File: config.mk
export PLATFORM = ihp-sg13g2
export DESIGN_NAME = mult_seq_ctrl
export DESIGN_NICKNAME = d
export VERILOG_FILES = /design/src/rtl/mult_pkg.sv /design/src/rtl/mult_shift_reg.sv /design/src/rtl/mult_seq_ctrl.sv
export SDC_FILE = /design/constraint.sdc
export NUM_CORES = 1
export LEC_CHECK = 0
export ABC_AREA = 1
export BUFFER_PORTS_ARGS = -buffer_cell sg13g2_buf_2
export CORE_MARGIN = 22
export CORE_UTILIZATION = 53
export DETAILED_ROUTE_END_ITERATION = 7
export PLACE_DENSITY = 0.83
export SLEW_MARGIN = 5
export SYNTH_ARGS = -nofsm -noshare
export SYNTH_HDL_FRONTEND = slang
export SYNTH_SLANG_ARGS = --single-unit
export TNS_END_PERCENT = 100
File: constraint.sdc
create_clock -name Clock -period 1.3 [get_ports Clock]
set_input_delay 0.065 -clock Clock [delete_from_list [all_inputs] [get_ports Clock]]
set_output_delay 0.065 -clock Clock [all_outputs]
set_load 0.01 [all_outputs]
File: src/rtl/mult_pkg.sv
// Shared definitions for the sequential shift-and-add multiplier:
// operand width, iteration counter width and controller state encoding.
package mult_pkg;

    localparam int WIDTH = 16;
    localparam int CNT_W = 4;

    // Counter value loaded at start; the add-shift step with this counter at 0 is the last one
    localparam logic [CNT_W-1:0] CNT_LAST = CNT_W'(WIDTH - 1);

    typedef enum logic [1:0] {
        IDLE = 2'd0,
        CALC = 2'd1,
        DONE = 2'd2
    } state_t;

endpackage

File: src/rtl/mult_shift_reg.sv
// 33-bit partial product register P for the shift-and-add multiplier.
// The low half starts as the multiplier and is consumed one bit per step.
// The high half accumulates the product, with the adder carry entering at P[31].
module mult_shift_reg
    import mult_pkg::*;
(
    input  logic               i_clock,
    input  logic               i_reset,
    input  logic               i_load,
    input  logic               i_step,
    input  logic [WIDTH-1:0]   i_multiplicador,
    input  logic [WIDTH:0]     i_addSoma,
    output logic [2*WIDTH:0]   o_p,
    output logic [2*WIDTH:0]   o_pNext
);

    logic [2*WIDTH:0] r_p;
    logic [WIDTH:0]   w_s;
    logic [2*WIDTH:0] w_pStep;

    // Select the adder result when the current multiplier bit is set, then shift right by one
    always_comb begin
        w_s     = r_p[0] ? i_addSoma : {1'b0, r_p[2*WIDTH-1:WIDTH]};
        w_pStep = {1'b0, w_s, r_p[WIDTH-1:1]};
    end

    // P register: cleared on reset, loaded with the multiplier on start, add-shifted while calculating
    always_ff @(posedge i_clock) begin
        if (i_reset) begin
            r_p <= '0;
        end else if (i_load) begin
            r_p <= {{(WIDTH+1){1'b0}}, i_multiplicador};
        end else if (i_step) begin
            r_p <= w_pStep;
        end
    end

    assign o_p     = r_p;
    assign o_pNext = w_pStep;

endmodule

File: src/rtl/mult_seq_ctrl.sv
// Sequential 16x16 unsigned shift-and-add multiplier controller.
// Shares an external adder (AddA + AddB -> AddSoma) for one partial-product add per cycle.
// Optional feature macro MULT_ZERO_BYPASS_EN: a zero operand goes straight to DONE with result 0.
module mult_seq_ctrl
    import mult_pkg::*;
(
    input  logic                 Clock,
    input  logic                 Reset,
    input  logic                 Start,
    input  logic [WIDTH-1:0]     Multiplicando,
    input  logic [WIDTH-1:0]     Multiplicador,
    output logic [WIDTH-1:0]     AddA,
    output logic [WIDTH-1:0]     AddB,
    input  logic [WIDTH:0]       AddSoma,
    output logic [2*WIDTH-1:0]   Produto,
    output logic                 Pronto,
    output logic                 Ocupado
);

    state_t               r_state;
    state_t               w_nextState;
    logic [CNT_W-1:0]     r_cnt;
    logic [WIDTH-1:0]     r_mcand;
    logic [2*WIDTH-1:0]   r_produto;
    logic                 r_pronto;

    logic                 w_load;
    logic                 w_step;
    logic                 w_finish;
    logic                 w_zero;
    logic [2*WIDTH:0]     w_p;
    logic [2*WIDTH:0]     w_pNext;
    logic                 w_unusedBits;

    mult_shift_reg u_shiftReg (
        .i_clock         (Clock),
        .i_reset         (Reset),
        .i_load          (w_load),
        .i_step          (w_step),
        .i_multiplicador (Multiplicador),
        .i_addSoma       (AddSoma),
        .o_p             (w_p),
        .o_pNext         (w_pNext)
    );

    // Next-state and datapath control decode
    always_comb begin
        w_nextState = r_state;
        w_load      = 1'b0;
        w_step      = 1'b0;
        w_finish    = 1'b0;
        w_zero      = 1'b0;
        case (r_state)
            IDLE: begin
                if (Start) begin
                    w_load = 1'b1;
`ifdef MULT_ZERO_BYPASS_EN
                    if ((Multiplicando == '0) || (Multiplicador == '0)) begin
                        w_zero      = 1'b1;
                        w_nextState = DONE;
                    end else begin
                        w_nextState = CALC;
                    end
`else
                    w_nextState = CALC;
`endif
                end
            end
            CALC: begin
                w_step = 1'b1;
                if (r_cnt == '0) begin
                    w_finish    = 1'b1;
                    w_nextState = DONE;
                end
            end
            DONE: begin
                w_nextState = IDLE;
            end
            default: begin
                w_nextState = IDLE;
            end
        endcase
    end

    // State, iteration counter, captured multiplicand, result and done pulse
    always_ff @(posedge Clock) begin
        if (Reset) begin
            r_state   <= IDLE;
            r_cnt     <= '0;
            r_mcand   <= '0;
            r_produto <= '0;
            r_pronto  <= 1'b0;
        end else begin
            r_state  <= w_nextState;
            r_pronto <= w_finish | w_zero;
            if (w_load) begin
                r_mcand <= Multiplicando;
                r_cnt   <= CNT_LAST;
            end else if (w_step) begin
                r_cnt <= r_cnt - 1'b1;
            end
            if (w_finish) begin
                r_produto <= w_pNext[2*WIDTH-1:0];
            end else if (w_zero) begin
                r_produto <= '0;
            end
        end
    end

    assign AddA    = w_p[2*WIDTH-1:WIDTH];
    assign AddB    = r_mcand;
    assign Produto = r_produto;
    assign Pronto  = r_pronto;
    assign Ocupado = (r_state != IDLE);

    // Bit 32 of P is always zero and the low half never feeds the adder
    assign w_unusedBits = ^{w_p[2*WIDTH], w_p[WIDTH-1:0], w_pNext[2*WIDTH]};

endmodule

==> results of run 1 <==
[metal layers]
| metal | up-vias | part of all wire | track usage |
|---|---|---|---|
| Metal5 | - | 0 | 0 |
| Metal4 | 0 | 0.023 | 0.00173 |
| Metal1 | 2065 | - | - |
| Metal3 | 78 | 0.41 | 0.128 |
| Metal2 | 1723 | 0.57 | 0.249 |
[final timing paths]
kind                                        from           endpoint  slack (ps)  cells after the start
worst max-delay path                    r_cnt[0]        Produto[25]         140                      6
worst min-delay path            Multiplicador[1]  u_shiftReg.o_p[1]          10                      5
worst max register to register          r_cnt[0]        Produto[25]         140                      6
worst min register to register          AddB[10]           AddB[10]         290                      2
[cell families (layout without fill, tap and decap cells)]
kind of cell	Yosys count	in the layout
and+or+nand+nor	249	249
AOI/OAI and AO/OA	85	85
buffers and inverters	83	260
other	1	87
DFF	87	87
[stage by stage]
stage               setup slack (ps)  cells   util  instance area [um^2]  power, W
floorplan                        360    591      -                  8120   0.00418
global placement                 202    713  0.662                  9200   0.00438
detailed placement               167    713  0.662                  9200   0.00441
CTS                              158    768  0.728                 10100   0.00610
global route                    39.9    768  0.728                 10100   0.00629
finish                           140    768  0.728                 10100   0.00609
[timing repair]
| action | in CTS | in global routing |
|---|---|---|
| setup buffers | 0 | 0 |
| endpoints found under the hold margin | 29 | 0 |
| hold buffers | 29 | 0 |
| resized for setup | 0 | 0 |
[sequential cells by signal, summed over array words and instances, names as in the netlist]
| signal | count |
|---|---|
| AddB | 16 |
| Produto | 32 |
| Pronto | 1 |
| r_cnt | 4 |
| r_state | 2 |
| u_shiftReg.o_p | 32 |
[area by class of cell]
type,count,area share
sequential,87,0.422
multi-input combinational,334,0.264
timing repair buffer,196,0.188
tie,87,0.0625
clock buffer,17,0.0388
inverter,38,0.0205
clock inverter,9,0.00485
[cell usage in the layout, fill, tap and decap left out]
cell type | synthesis | routed
nand3_1 | 17 | 17
nand2_1 | 157 | 157
buf_1 | 41 | 48
nor3_2 | 1 | 1
buf_8 | 1 | 16
buf_2 | 3 | 119
dlygate4sd3_1 | 0 | 29
nor2_2 | 3 | 3
tiehi | 1 | 87
nor2b_1 | 16 | 16
a21oi_1 | 50 | 50
o21ai_1 | 35 | 35
nand2b_1 | 1 | 1
dfrbpq_1 | 87 | 87
nor2_1 | 50 | 50
buf_4 | 0 | 1
inv_1 | 38 | 47
nor3_1 | 4 | 4
[worst reg2reg max path, stage by stage (launching register included)]
cell and delay (ps):
dfrbpq_1 200, nor2_1 170, nand2_1 150, nor2_2 180, buf_1 150, nand2_1 80
a21oi_1 100
[where the power goes]
part	internal, W	switching (W)
clock network	0.000948	0.000701
registers	0.00378	0.0000546
logic	0.000248	0.000354
==> flow_summary.toml, run 1 <==
[synthesis]
ys_top_cells_by_count = "nand2_1 (157), dfrbpq_1 (87), a21oi_1 (50), nor2_1 (50), buf_1 (41)"
synth.most_common_cell = "nand2_1"
syn_inst = 505
ys_types = 16
synthMuxAreaShare = 0
ys.flop_type = "dfrbpq_1"
synthSimpleGateAreaFrac = 0.253
synth_comb_area_leader = "simple AND/OR/NAND/NOR gates"
ys_seq_area_frac = 0.569
synth_area_leaders = "dfrbpq_1 (57%), nand2_1 (15%), a21oi_1 (6.1%), nor2_1 (4.8%), o21ai_1 (4.2%)"
synth_seq_cells = 87
synth-xor-area-share = 0
yosys.area.top_type_share = 0.569
syn-cell-area_um2 = 7490
synth_top_area_cell = "dfrbpq_1"
ys_warn_count = 1
synth_compound_area_frac = 0.103
avgSynthCellArea_um2 = 14.8

[die]
die_w_um = 163
coreArea_um2 = 13900
row_count = 31
nWellTaps = 0
start_util = 0.539
dieArea_um2 = 26500
die_y_um = 163
pin_count = 118

[power]
power_density_nw_per_um2 = 602
ir_drop_v = 0.00831
leakage_nw = 295

[sta]
max_freq_mhz = 862
clock-skew-final_ps = 5.34
grt_setup_unrepaired = "false"
holdWs_ps = 10.8
setup_viol = 0
drv_fanout = 1
fin_setup_tns_ps = 0
fin_crit_sh = 0.892
fin_crit_ps = 1160
tightest_slew_ps = 274
hold_viol = 0
drv_slew = 0
slew_headroom = 0.891

[run_status]
violations = "max-fanout violations"
status = "finished, violations left"

[drt]
drt_iter0_drc = 224
route.metal3.wl_um = 7070
routed_wirelength_um = 17400
drtAntennaViolNets = 0
vias = 3866
route.detailed.drc = 0
drtPass1Iterations = 4
routedWlPerCell_um = 22.7
metal4_length_um = 394
viasPerCell = 5.03
metal2Wirelength_um = 9950

[clock_network]
cts_inserted_buffers = 17
path_clk_slew_ps = 40
clock_path_buffers = 2
cts-root-buf = "buf_4"
clk_latency_ps = 330
tritoncts = "built"
clkSinkCount = 87
htreeDepth = 4

[critical_path]
cpMostUsedCell = "nand2_1"
path_cells = "nor2_1 -> nand2_1 -> nor2_2 -> buf_1 -> nand2_1 -> a21oi_1"
endpoint_kind = "flip-flop"
slowest_delay_ps = 200
slowest_stage = "dfrbpq_1"
path_delay_family = "simple AND/OR/NAND/NOR gates"
cp.required_ps = 1500
path_max_fanout = 7
crit_path_start_kind = "flip-flop"
crit_buf_inv = 1
path_class = "flip-flop to flip-flop"
cp.arrival_ps = 1360

[final_layout]
final.fill_count = 660
nets = 813
multi_input_area_um2 = 2670
layout-drive-gt1-share = 0.182
area_growth_pct = 34.9
diodes = 0
seqCellArea_um2 = 4260

[global_route]
antenna_found_initial = 0
first_global_vias = 4023
grt_overflow_total = 0
grt_usage = 0.0911
grt_pass1_wl_um = 27300
grt_max_degree = 17

[place]
place_congestion = 0.553
portBuffers = 117
hpwl_um = 13500

[flow_run]
drv_cap = 0

[worst_hold_path]
hp-class = "input port to flip-flop"
Power figures use the tool's default switching activity.
==> inputs of run 2 (changes only) <==
--- a/config.mk
+++ b/config.mk
@@ -8,9 +8,10 @@
 export ABC_AREA = 1
 export BUFFER_PORTS_ARGS = -buffer_cell sg13g2_buf_2
 export CORE_MARGIN = 22
-export CORE_UTILIZATION = 53
+export CORE_UTILIZATION = 54
+export CTS_BUF_LIST = sg13g2_buf_8
 export DETAILED_ROUTE_END_ITERATION = 7
-export PLACE_DENSITY = 0.83
+export PLACE_DENSITY = 0.85
 export SLEW_MARGIN = 5
 export SYNTH_ARGS = -nofsm -noshare
 export SYNTH_HDL_FRONTEND = slang
==> run 2 against run 1 <==
The run still ends with max-fanout violations unresolved. Utilization decreased by 0.33 points. Hold slack got worse by 2.4 ps. Critical path depth up 1. Register-to-register slack got worse by 20 ps. Non-clock buffer count decreased by 27. Clock-buffer cell count is the same. Final cell count is 3.5% lower. Combinational power decreased by 9.6%. Sequential share of layout area up 2.0 points. Die area decreased by 1.4%. Highest routed layer unchanged.
==> flow_summary.toml, run 2 (same netlist as run 1, synthesis figures left out) <==
[critical_path]
cp.arrival_ps = 1270
ff2ff_path_depth = 7
rrSetupSlack_ps = 120
rr_startpoint = "r_state[0]"
path_class = "flip-flop to flip-flop"
path_max_fanout = 7
crit_path_start_kind = "flip-flop"
cp.required_ps = 1390
endpoint_kind = "flip-flop"
r2r_end = "u_shiftReg.o_p[22]"

[clock_network]
clock_path_buffers = 2
cts-root-buf = "buf_8"
path_clk_slew_ps = 30
cts_resized = 0
cts_hold_buffers = 0
tritoncts = "built"
cts_setup_buffers = 0
cts_inserted_buffers = 17
clkSinkCount = 87
clk_latency_ps = 230
htreeDepth = 4

[drt]
vias = 3751
drtPass1Iterations = 4
drtAntennaViolNets = 0
route.detailed.drc = 0
viasPerCell = 5.06
routedWlPerCell_um = 22.1
drt_iter0_drc = 163
routed_wirelength_um = 16400

[worst_hold_path]
hold_path_end = "u_shiftReg.o_p[3]"
whs_path_depth = 2
hold_path_startpoint = "Reset"
hp-class = "input port to flip-flop"

[sta]
fin_crit_sh = 0.906
setup_viol = 0
drv_slew = 0
grt_setup_unrepaired = "false"
clock-skew-final_ps = 3.49
slew_headroom = 0.915
timing.final.ws_setup_ps = 123
hold_viol = 0
drv_fanout = 1
max_freq_mhz = 849
fin_crit_ps = 1180
fin_setup_tns_ps = 0
tightest_slew_ps = 212

[final_layout]
layout_commonest_cell = "nand2_1"
area_growth_pct = 28.9
seqCellArea_um2 = 4260
final.fill_count = 627
nets = 786
diodes = 0
final_cell_mix = "nand2_1 (157), buf_2 (119), dfrbpq_1 (87), tiehi (87)"
multi_input_area_um2 = 2670
layout-drive-gt1-share = 0.189

[power]
leakage_nw = 281
ir_drop_v = 0.0134
power_density_nw_per_um2 = 625

[place]
portBuffers = 117
dp_slack_ps = 164
hpwl_um = 13500
place_congestion = 0.548

[die]
die_w_um = 162
die_y_um = 162
nWellTaps = 0
row_count = 30
dieArea_um2 = 26200
coreArea_um2 = 13300
start_util = 0.562
pin_count = 118

[global_route]
grt_pass1_wl_um = 25500
first_global_vias = 3799
antenna_found_initial = 0
grt_usage = 0.0862
grt_max_degree = 17
grt_overflow_total = 0

[flow_run]
drv_cap = 0

[run_status]
status = "finished, violations left"
violations = "max-fanout violations"
run 2: area by class of cell:
type | count | share of cell area
clock buffers | 17 | 0.0415
repair buffers | 169 | 0.149
inverters | 38 | 0.0214
flip-flops and latches | 87 | 0.441
multi-input cells | 334 | 0.276
tie cells | 87 | 0.0654
clock inverters | 9 | 0.00507
run 2: per-stage QoR:
step                area [um^2]  total power (W)  hold slack, ps  std cells   util
finish                     9660          0.00604            8.38        741  0.724
global route               9660          0.00623            2.88        741  0.724
CTS                        9660          0.00606            4.86        741  0.724
detailed placement         9210          0.00441             248        715  0.691
global placement           9210          0.00438             242        715  0.691
floorplan                  8120          0.00418             206        591      -
run 2: power breakdown:
group	internal (W)	switching, W	total [W]
clock	0.000972	0.000681	0.00165
combinational	0.000204	0.000340	0.000544
sequential	0.00379	0.0000537	0.00384
run 2: critical path: stages, from the launching register on:
cell and delay [ps]:
dfrbpq_1 220, inv_1 60, nor2_2 110, buf_1 150
buf_1 140, buf_1 170, nand2_1 90, a21oi_1 100
run 2: how the worst max path moves through the flow:
stage | from | endpoint | slack (ps) | depth (start not counted)
2_1_floorplan | r_state[0] | Produto[14] | 360 | 8
3_3_place_gp | r_state[1] | AddB[8] | 240 | 6
3_5_place_dp | r_state[0] | u_shiftReg.o_p[22] | 160 | 7
4_1_cts | r_state[0] | u_shiftReg.o_p[22] | 150 | 7
5_1_grt | r_cnt[0] | Produto[15] | 60 | 6
6_report | r_state[0] | u_shiftReg.o_p[22] | 120 | 7
run 2: metal layers:
metal / GRT usage / vias to the layer above / share of wire / routed length, um
Metal4: 0.00244 / 0 / 0.027 / 449
Metal1: - / 2008 / - / -
Metal2: 0.235 / 1652 / 0.56 / 9190
Metal3: 0.122 / 91 / 0.41 / 6740
Metal5: 0 / - / 0 / 0
